`config.mk`:
```
export PLATFORM = ihp-sg13g2
export DESIGN_NAME = mem_ctrl
export DESIGN_NICKNAME = d
export VERILOG_FILES = /design/src/rtl/mem_ctrl.sv
export SDC_FILE = /design/constraint.sdc
export NUM_CORES = 1
export LEC_CHECK = 0
export BUFFER_PORTS_ARGS = -buffer_cell sg13g2_buf_2
export CORE_MARGIN = 20
export CORE_UTILIZATION = 52
export CTS_CLUSTER_DIAMETER = 40
export CTS_CLUSTER_SIZE = 4
export DETAILED_ROUTE_END_ITERATION = 8
export PLACE_DENSITY = 0.88
export REMOVE_ABC_BUFFERS = 1
export SLEW_MARGIN = 40
export SYNTH_ARGS = -nofsm -noshare
export SYNTH_HDL_FRONTEND = slang
export SYNTH_SLANG_ARGS = --single-unit
export TNS_END_PERCENT = 20
```
`constraint.sdc`:
```
create_clock -name clk -period 3 [get_ports clk]
set_input_delay 0.3 -clock clk [delete_from_list [all_inputs] [get_ports clk]]
set_output_delay 0.3 -clock clk [all_outputs]
set_load 0.02 [all_outputs]
```
`src/rtl/mem_ctrl.sv`:
```
// mem_ctrl: request/response controller between the CPU MAR/MDR load path
// and a 2**ADDR_W x DATA_W synchronous ram.
//
// Ports:
//   clk         system clock, rising edge
//   clr         asynchronous active-low reset
//   req_valid   CPU request present
//   req_ready   controller can accept (high only in IDLE)
//   req_write   1 = store, 0 = load
//   req_addr    32-bit word address; bits above ADDR_W must be zero
//   req_wdata   store data
//   rsp_valid   response available
//   rsp_ready   CPU consumes response
//   rsp_rdata   load data (MDR); 0 for stores and errors
//   rsp_err     address out of range
//   ram_read    ram read strobe (one cycle per load)
//   ram_write   ram write strobe (one cycle per store)
//   ram_addr    MAR, ram address
//   ram_wdata   MDR, drives ram data_in
//   ram_rdata   ram data_out
//   dbg_state_o current FSM state (IDLE=0, WRITE=1, READ=2, WAIT=3, RESP=4)
//
// Handshakes: a transfer happens on a rising edge where valid and ready are
// both 1. The request side is accepted only in IDLE; the response is held
// stable (rsp_valid, rsp_rdata, rsp_err) until rsp_ready is seen at an edge.

module mem_ctrl #(
    parameter int ADDR_W     = 9,
    parameter int DATA_W     = 32,
    parameter int RD_LATENCY = 1
) (
    input  logic              clk,
    input  logic              clr,
    input  logic              req_valid,
    output logic              req_ready,
    input  logic              req_write,
    input  logic [31:0]       req_addr,
    input  logic [DATA_W-1:0] req_wdata,
    output logic              rsp_valid,
    input  logic              rsp_ready,
    output logic [DATA_W-1:0] rsp_rdata,
    output logic              rsp_err,
    output logic              ram_read,
    output logic              ram_write,
    output logic [ADDR_W-1:0] ram_addr,
    output logic [DATA_W-1:0] ram_wdata,
    input  logic [DATA_W-1:0] ram_rdata,
    output logic [2:0]        dbg_state_o
);

    typedef enum logic [2:0] {
        IDLE  = 3'd0,
        WRITE = 3'd1,
        READ  = 3'd2,
        WAIT  = 3'd3,
        RESP  = 3'd4
    } state_e;

    state_e              state_q, state_d;
    logic [ADDR_W-1:0]   mar_q, mar_d;
    logic [DATA_W-1:0]   mdr_q, mdr_d;
    logic [2:0]          cnt_q, cnt_d;
    logic                err_q, err_d;
    logic                addr_bad;

    // Any set bit above the ram address range is an error; there is no wrap.
    assign addr_bad = |req_addr[31:ADDR_W];

    always_ff @(posedge clk or negedge clr) begin
        if (!clr) begin
            state_q <= IDLE;
            mar_q   <= '0;
            mdr_q   <= '0;
            cnt_q   <= '0;
            err_q   <= 1'b0;
        end else begin
            state_q <= state_d;
            mar_q   <= mar_d;
            mdr_q   <= mdr_d;
            cnt_q   <= cnt_d;
            err_q   <= err_d;
        end
    end

    always_comb begin
        state_d = state_q;
        mar_d   = mar_q;
        mdr_d   = mdr_q;
        cnt_d   = cnt_q;
        err_d   = err_q;
        case (state_q)
            IDLE: begin
                if (req_valid) begin
                    mar_d = req_addr[ADDR_W-1:0];
                    // MDR only carries store data for a good store, so an
                    // erroring store still answers with zero read data.
                    mdr_d = (req_write && !addr_bad) ? req_wdata : '0;
                    err_d = addr_bad;
                    if (addr_bad) begin
                        state_d = RESP;
                    end else if (req_write) begin
                        state_d = WRITE;
                    end else begin
                        state_d = READ;
                    end
                end
            end
            WRITE: begin
                mdr_d   = '0;
                state_d = RESP;
            end
            READ: begin
                cnt_d   = 3'(RD_LATENCY - 1);
                state_d = WAIT;
            end
            WAIT: begin
                if (cnt_q == 3'd0) begin
                    mdr_d   = ram_rdata;
                    state_d = RESP;
                end else begin
                    cnt_d = cnt_q - 3'd1;
                end
            end
            RESP: begin
                if (rsp_ready) begin
                    state_d = IDLE;
                end
            end
            default: begin
                state_d = IDLE;
            end
        endcase
    end

    // Moore outputs: strobes follow the state register, so an asynchronous
    // reset drops them immediately.
    always_comb begin
        req_ready   = (state_q == IDLE);
        ram_write   = (state_q == WRITE);
        ram_read    = (state_q == READ);
        ram_addr    = mar_q;
        ram_wdata   = mdr_q;
        rsp_valid   = (state_q == RESP);
        rsp_rdata   = (state_q == RESP) ? mdr_q : '0;
        rsp_err     = (state_q == RESP) && err_q;
        dbg_state_o = state_q;
    end

endmodule

```
`ihp-sg13g2_excerpts/config.mk`:
```
# Some lines of ihp-sg13g2/config.mk
# A value set with ?= is a default, which the design's own settings replace.
export DONT_USE_CELLS += \
sg13g2_lgcp_1 \
sg13g2_sighold \
sg13g2_slgcp_1 \
sg13g2_dfrbp_2
export MIN_ROUTING_LAYER    ?= Metal2
export MAX_ROUTING_LAYER    ?= Metal5
```
`ihp-sg13g2_excerpts/tech.lef`:
```
# Some lines of ihp-sg13g2/lef/sg13g2_tech.lef
LAYER Metal1
  TYPE ROUTING ;
  DIRECTION HORIZONTAL ;
  PITCH 0.42 ;
  WIDTH 0.16 ;
END Metal1
LAYER Metal2
  TYPE ROUTING ;
  DIRECTION VERTICAL ;
  PITCH 0.48 ;
  WIDTH 0.20 ;
END Metal2
LAYER Metal3
  TYPE ROUTING ;
  DIRECTION HORIZONTAL ;
  PITCH 0.42 ;
  WIDTH 0.20 ;
END Metal3
LAYER Metal4
  TYPE ROUTING ;
  DIRECTION VERTICAL ;
  PITCH 0.48 ;
  WIDTH 0.20 ;
END Metal4
LAYER Metal5
  TYPE ROUTING ;
  DIRECTION HORIZONTAL ;
  PITCH 0.42 ;
  WIDTH 0.20 ;
END Metal5
# Some lines of ihp-sg13g2/lef/sg13g2_stdcell.lef
SITE CoreSite
  CLASS CORE ;
  SIZE 0.48 BY 3.78 ;
END CoreSite
```
`ihp-sg13g2_excerpts/setRC.tcl`:
```
# Some lines of ihp-sg13g2/setRC.tcl
# Resistance in kohm and capacitance in pF, per um of wire. Final timing uses extracted values instead.
set_layer_rc -layer Metal2 -resistance 2.53519E-03 -capacitance 1.69121E-04
set_layer_rc -layer Metal3 -resistance 1.54329E-03 -capacitance 1.82832E-04
set_layer_rc -layer Metal4 -resistance 6.31424E-04 -capacitance 1.66454E-04
set_layer_rc -layer Metal5 -resistance 6.84051E-04 -capacitance 8.57431E-05
set_wire_rc -signal -resistance 2.07259E-03 -capacitance 1.73072E-04
set_wire_rc -clock -resistance 2.48603E-03 -capacitance 1.44812E-04
```
`ihp-sg13g2_excerpts/cells.lib`:
```
/* An excerpt, not the whole library; the values are those that the flow read. Cells: for some kinds
   of gate, the type with the most instances after synthesis. It also covers part of the worst setup
   path after synthesis. Some of that path's arcs have their delay table, in full. Everything else
   is left out. */
/* ihp-sg13g2/lib/sg13g2_stdcell_typ_1p20V_25C.lib */
library (sg13g2_stdcell_typ_1p20V_25C) {
  delay_model : table_lookup;
  capacitive_load_unit (1,pf);
  leakage_power_unit : "1pW";
  time_unit : "1ns";
  voltage_unit : "1V";
  input_threshold_pct_fall : 50;
  input_threshold_pct_rise : 50;
  nom_temperature : 25;
  nom_voltage : 1.2;
  output_threshold_pct_fall : 50;
  output_threshold_pct_rise : 50;
  slew_lower_threshold_pct_fall : 20;
  slew_lower_threshold_pct_rise : 20;
  slew_upper_threshold_pct_fall : 80;
  slew_upper_threshold_pct_rise : 80;
  operating_conditions (sg13g2_stdcell_typ_1p20V_25C) {
    process : 1;
    temperature : 25;
    voltage : 1.2;
  }
  lu_table_template (TIMING_DELAY_7x7ds1) {
    variable_1 : input_net_transition;
    variable_2 : total_output_net_capacitance;
  }
  cell (sg13g2_a21oi_1) {
    area : 9.072;
    cell_leakage_power : 114.477;
    pin (Y) {
      direction : "output";
      function : "!((A1*A2)+B1)";
    }
    pin (A1) {
      direction : "input";
      capacitance : 0.00301392;
    }
    pin (A2) {
      direction : "input";
      capacitance : 0.00304949;
    }
    pin (B1) {
      direction : "input";
      capacitance : 0.00287829;
    }
  }
  cell (sg13g2_and2_1) {
    area : 9.072;
    cell_leakage_power : 137.61;
    pin (X) {
      direction : "output";
      function : "(A*B)";
    }
    pin (A) {
      direction : "input";
      capacitance : 0.00254256;
    }
    pin (B) {
      direction : "input";
      capacitance : 0.00253612;
    }
  }
  cell (sg13g2_buf_1) {
    area : 7.2576;
    pin (X) {
      direction : "output";
      function : "A";
      timing () {
        related_pin : "A";
        timing_sense : positive_unate;
        timing_type : combinational;
        cell_rise (TIMING_DELAY_7x7ds1) {
          index_1 ("0.0186, 0.0966, 0.174, 0.3294, 0.6408, 1.263, 2.5074");
          index_2 ("0.001, 0.0234, 0.039, 0.0648, 0.108, 0.18, 0.3");
          values ( \
            "0.0497009, 0.115315, 0.158891, 0.230819, 0.350969, 0.551218, 0.884669", \
            "0.0829743, 0.149228, 0.192875, 0.26469, 0.385024, 0.585176, 0.91895", \
            "0.103788, 0.170779, 0.214343, 0.286279, 0.406452, 0.606907, 0.940268", \
            "0.132908, 0.202704, 0.246186, 0.317797, 0.437829, 0.63809, 0.971759", \
            "0.172056, 0.249008, 0.292117, 0.363637, 0.483223, 0.683356, 1.01661", \
            "0.224761, 0.315172, 0.358203, 0.429152, 0.5489, 0.747993, 1.08054", \
            "0.295565, 0.406667, 0.45348, 0.525325, 0.64542, 0.845755, 1.1786" \
          );
        }
      }
    }
    pin (A) {
      direction : "input";
      capacitance : 0.00226339;
    }
  }
  cell (sg13g2_dfrbpq_1) {
    area : 48.9888;
    cell_leakage_power : 510.516;
    pin (Q) {
      direction : "output";
      function : "IQ";
      timing () {
        related_pin : "CLK";
        timing_sense : non_unate;
        timing_type : rising_edge;
        cell_fall (TIMING_DELAY_7x7ds1) {
          index_1 ("0.0186, 0.0966, 0.174, 0.3294, 0.6408, 1.263, 2.5074");
          index_2 ("0.001, 0.0234, 0.039, 0.0648, 0.108, 0.18, 0.3");
          values ( \
            "0.154285, 0.209118, 0.243731, 0.300859, 0.396453, 0.555453, 0.820278", \
            "0.191894, 0.246853, 0.281603, 0.338701, 0.434144, 0.593605, 0.857955", \
            "0.217177, 0.272107, 0.306819, 0.363899, 0.459339, 0.618299, 0.883161", \
            "0.253708, 0.308658, 0.343414, 0.400468, 0.495945, 0.654813, 0.919667", \
            "0.304544, 0.359502, 0.394272, 0.451322, 0.546755, 0.705678, 0.97054", \
            "0.373717, 0.428682, 0.463415, 0.520528, 0.615938, 0.774976, 1.03977", \
            "0.460282, 0.51517, 0.549932, 0.607023, 0.702482, 0.861511, 1.12629" \
          );
        }
      }
    }
    pin (CLK) {
      direction : "input";
      capacitance : 0.00276968;
    }
    pin (D) {
      direction : "input";
      capacitance : 0.00141962;
    }
    pin (RESET_B) {
      direction : "input";
      capacitance : 0.00508666;
    }
    ff (IQ,IQN) {
      clear : "RESET_B'";
      clocked_on : "CLK";
      next_state : "D";
    }
  }
  cell (sg13g2_nor2_1) {
    area : 7.2576;
    pin (Y) {
      direction : "output";
      function : "!(A+B)";
      timing () {
        related_pin : "A";
        timing_sense : negative_unate;
        timing_type : combinational;
        cell_rise (TIMING_DELAY_7x7ds1) {
          index_1 ("0.0186, 0.0966, 0.174, 0.3294, 0.6408, 1.263, 2.5074");
          index_2 ("0.001, 0.0234, 0.039, 0.0648, 0.108, 0.18, 0.3");
          values ( \
            "0.0419479, 0.172917, 0.262696, 0.410879, 0.65908, 1.07259, 1.76256", \
            "0.0656106, 0.20404, 0.294121, 0.442904, 0.691418, 1.10509, 1.79543", \
            "0.078468, 0.231196, 0.322426, 0.471306, 0.720053, 1.13415, 1.82326", \
            "0.0942048, 0.278964, 0.376611, 0.528871, 0.778382, 1.19248, 1.88214", \
            "0.113173, 0.354733, 0.468592, 0.635964, 0.89528, 1.31255, 2.0027", \
            "0.138483, 0.462657, 0.607311, 0.806095, 1.09842, 1.54006, 2.23976", \
            "0.171975, 0.607649, 0.801928, 1.06065, 1.41535, 1.92632, 2.68189" \
          );
        }
      }
    }
    pin (A) {
      direction : "input";
      capacitance : 0.00304068;
    }
    pin (B) {
      direction : "input";
      capacitance : 0.00291906;
    }
  }
}
```
Word level (Yosys, flattened, before mapping). Index checks and enable logic that the tools add are counted.

Word-level logic and storage cells: 39. Input port bits: 101. Register bits after elaboration: 48. Output and inout bits: 81.

Reductions and logical operators: 12. $add $sub $neg: 1. Eq/ne operators: 8. Mux-type cells: 13.

Operator list (number): $mux W32 (4); $pmux W32 S3 (1); $reduce_or A23 Y1 (1); $mux W3 (5); $pmux W3 S5 (1); $eq A3 B2 Y1 const B (2); $logic_not A3 Y1 (2); $ne A2 B2 Y1 const B (3); $pmux W3 S2 (1); $reduce_and A3 Y1 (2); $reduce_and A2 Y1 (2); $eq A3 B1 Y1 const B (1); $eq A3 B3 Y1 const B (1); $reduce_bool A3 Y1 (1); $sub A3 B1 Y3 const B (1); $logic_and A1 B1 Y1 (2); $mux W2 (1); $ne A2 B1 Y1 const B (1); $reduce_bool A2 Y1 (1); $logic_not A1 Y1 (1).

Longest topological paths before layout.
Depth after elaboration: 6. Mapped depth: 7. Mapped depth without buffers: 4.

Least setup slack after synthesis. No wires, ideal clock.

Kind: reg-to-output. Start: register state_q[0] (netlist: dbg_state_o[0]). End: output port rsp_rdata[22]. Cell stages (with the launch flop): 6. Path buffers: 2. Setup slack: 1.768 ns. Data required time: 2.700 ns. Arrival: 0.932 ns. Cell sequence: dfrbpq_1 nor2_1 and2_1 buf_1 buf_1 and2_1.

Longest elaborated chain between the ends: 2.

Ends and longest elaborated chain: from (decl) (RTL line 59) `state_e state_q, state_d;`; from (signal assigned) (RTL line 77) `state_q <= state_d;`; $eq A3 B3 Y1; net rsp_valid (RTL line 39) `output logic rsp_valid,`; $mux W32 (RTL line 144) `rsp_rdata = (state_q == RESP) ? mdr_q : '0;`; to (decl) (RTL line 41) `output logic [DATA_W-1:0] rsp_rdata,`.

The timed path passes the listed nets, and every way through them passes these cells.

Worst setup path in the final report.
Start: register state_q[0] (netlist: dbg_state_o[0]). End: output port rsp_rdata[23].

Longest elaborated chain between the ends: 2.

Ends and longest elaborated chain (RTL line): $eq A3 B3 Y1 (144); $mux W32 (144).

No other way between the ends.

Use of the excerpt's cells after synthesis.
Instances and area: a21oi_1 (number 68, area 616.9 µm²); and2_1 (number 68, area 616.9 µm²); dfrbpq_1 (number 48, area 2351.5 µm²); nor2_1 (number 35, area 254.0 µm²); buf_1 (number 14, area 101.6 µm²); types not in the excerpt (22) (number 170, area 1923.3 µm²); total (number 403, area 5864.1 µm²).

Cell delays on the worst setup path before layout. No wires, ideal clock.

Kind: reg-to-output. Clock arrival at the launching flip-flop: 0.0000 ns.

Arcs: dfrbpq_1 (timing arc CLK -> Q, edge in and out rise -> fall, slew at the input 0.0000 ns, fanout 8, load 0.0436 pF, cell delay 0.2448 ns, output arrival 0.2448 ns); nor2_1 (timing arc A -> Y, edge in and out fall -> rise, slew at the input 0.1387 ns, fanout 2, load 0.0057 pF, cell delay 0.1031 ns, output arrival 0.3479 ns); and2_1 (timing arc B -> X, edge in and out rise -> rise, slew at the input 0.0859 ns, fanout 1, load 0.0023 pF, cell delay 0.1016 ns, output arrival 0.4494 ns); buf_1 (timing arc A -> X, edge in and out rise -> rise, slew at the input 0.0252 ns, fanout 7, load 0.0172 pF, cell delay 0.1001 ns, output arrival 0.5496 ns); buf_1 (timing arc A -> X, edge in and out rise -> rise, slew at the input 0.0793 ns, fanout 10, load 0.0433 pF, cell delay 0.1973 ns, output arrival 0.7469 ns); and2_1 (timing arc B -> X, edge in and out rise -> rise, slew at the input 0.1841 ns, fanout 1, load 0.0200 pF, cell delay 0.1850 ns, output arrival 0.9320 ns).

Arrival: 0.9320 ns. Data required time: 2.7000 ns. Setup slack: 1.7680 ns.

==> out/metrics.csv <==
stage;metric;value;unit
timing;slew_viol_final;0;
global_routing;grt_max_degree;9;
timing;fin_crit;1.77;ns
yosys;ys_warn_count;1;
timing;tns;0;ns
drt;wl;16.5;mm
worst_setup_path;crit_top_cell;buf_1;
die;taps;0;
cells_and_area;final_cell_mix;buf_2, and2_1, a21oi_1, buf_1, dfrbpq_1;
worst_setup_path;crit_required;2.70;ns
worst_setup_path;startpoint_type;flip-flop;
worst_setup_path;reg2reg_setup_slack;1.38;ns
cells_and_area;multiInputGateArea;2710;um2
yosys;synth_area;5860;um2
timing;fin_ws;1.23;ns
drt;dr.first_iter.drc_count;266;
drt;drt_first_pass_iters;4;
flow_run;drv_cap;0;
clock_tree;cts_resized;0;
clock_tree;htreeDepth;3;
drt;vias;3501;
die;die_w;146;um
cells_and_area;final_common_cell;buf_2;
die;top_level_ports;182;
timing;worst_clock_skew;0.00527;ns
timing;hold_viol;0;
cells_and_area;fin_util;68.8;%
clock_tree;clock_sinks;48;
timing;rsz0062_at_grt;no;
clock_tree;clock_latency;0.22;ns
clock_tree;clock-root-buffer;buf_4;
worst_setup_path;cp-end-kind;output pin;
clock_tree;post-cts-setup-buffer-count;0;
worst_setup_path;cp_num_buf_inv;4;
yosys;ys_ff_latch;48;
yosys;ys_types;27;
worst_setup_path;worstPathArrival;1.47;ns
global_routing;grt_overflow;0;
cells_and_area;seq_area;2350;um2
worst_setup_path;critPathKind;reg2out;
yosys;synth_seq_area_share;40.1;%
global_routing;grt_pass1_vias;3422;
drt;drc;0;
drt;wl_per_cell;27.2;um
worst_setup_path;crit_path_top_delay_cell;dfrbpq_1;
worst_setup_path;cp_slowest_stage_delay;0.26;ns
cells_and_area;fill_cells;563;
worst_setup_path;path_cells;nor2_1 -> and2_1 -> buf_1 -> buf_1 -> buf_1 -> and2_1 -> buf_2;
yosys;syn_area_per_cell;14.6;um2
hold_path;min_path_type;in2async;
worst_setup_path;crit_family;buffers and inverters;
drt;viasPerCell;5.77;
placed_design;io_buffers;181;
yosys;synthTopCellsByArea;dfrbpq_1, a21oi_1, and2_1;
clock_tree;cts_tree;built;
timing;finalCritPeriodShare;58.9;%
die;core-area;10800;um2
timing;clock.fmax;0.566;GHz
clock_tree;cts_buffer_depth;2;
pwr;leakagePower;252;nW
timing;relSlewSlack;88.5;%
timing;drv_fanout;0;
yosys;synth_top_area_share;40.1;%
cells_and_area;final_nets;710;
status;status;completed;
timing;worst_slew_pin_slew;0.288;ns
clock_tree;cts_hold_repair.buffers;0;
drt;ant_nets;0;
yosys;synth_largest_area_cell;dfrbpq_1;
die;rows;27;
worst_setup_path;cp_max_fo;8;
global_routing;grt_pass1_wl;24.7;mm
cells_and_area;area_growth;26.5;%
yosys;syn_inst;403;
clock_tree;cts.clk_slew.worst_paths;0.04;ns
placed_design;hpwl;14.2;mm
cells_and_area;drive_gt1_share;32.5;%
die;start_util;54.4;%
placed_design;dp_slack;1.40;ns
placed_design;gp_congestion;0.628;
die;dieArea;21400;um2
cells_and_area;antennaDiodeCount;0;
pwr;max-vdd-ir-drop;0.00341;V
die;die_height;146;um
global_routing;grt_use_total;10.2;%
clock_tree;cts_inserted_buffers;9;
pwr;powerDensity;405;nW/um2
global_routing;antenna_found_initial;0;
timing;finalSetupViolations;0;
logic make-up after synthesis:
family                 share of synthesized area [%]
AND/OR/NAND/NOR                                 31.0
AO/OA/AOI/OAI                                   12.1
flip-flops                                      40.1
multiplexers                                    3.09
buffers and inverters                           13.7
synth_stat cells, drive strengths merged:
master and instances:
a21o 2, or2 3, nand2 3, inv 36, buf 40, o21ai 4
nor4 5, and2 68, nand4 34, nand2b 3, nand3b 4, and4 1
dfrbpq 48, nor2 36, a221oi 1, nor3 36, mux2 10, a21oi 69
layout make-up:
class,count,share of cell area (%)
clock buffer,9,1.76
inverter,36,2.64
multi-input combinational,279,36.5
sequential,48,31.7
timing repair buffer,235,27.4
metal layers:
layer	GRT usage [%]	wire length (um)
Metal2	25.6	8310
Metal3	16.4	7500
Metal4	0.129	704
Metal5	0	0
metrics by stage:
step,instance area [um2],hold slack (ns),power [mW],cells
final,7420,0.249,3.00,607
after global routing,7420,0.229,3.16,607
after CTS,7420,0.236,3.01,607
after detailed placement,7290,0.281,2.77,598
after global placement,7290,0.276,2.72,598
after floorplan,5250,0.265,2.14,363
registers in the layout (all words and copies together) (netlist names):
| register | count |
|---|---|
| dbg_state_o | 3 |
| cnt_q | 3 |
| ram_wdata | 32 |
| err_q | 1 |
| ram_addr | 9 |
power breakdown:
part	switching, mW	internal (mW)
clock	0.132	0.110
sequential	0.141	1.29
combinational	0.790	0.539
worst paths after layout:
path	cells past startpoint	to	from
worst max-delay path	7	rsp_rdata[23]	dbg_state_o[0]
min in group clk	2	ram_addr[8]	req_addr[8]
worst min register to register	1	cnt_q[2]	cnt_q[2]
worst min-delay path	1	ram_addr[8]	clr
max in group asynchronous	5	ram_wdata[5]	clr
worst max register to register	7	ram_wdata[5]	dbg_state_o[1]
(Power assumes the default switching activity.)
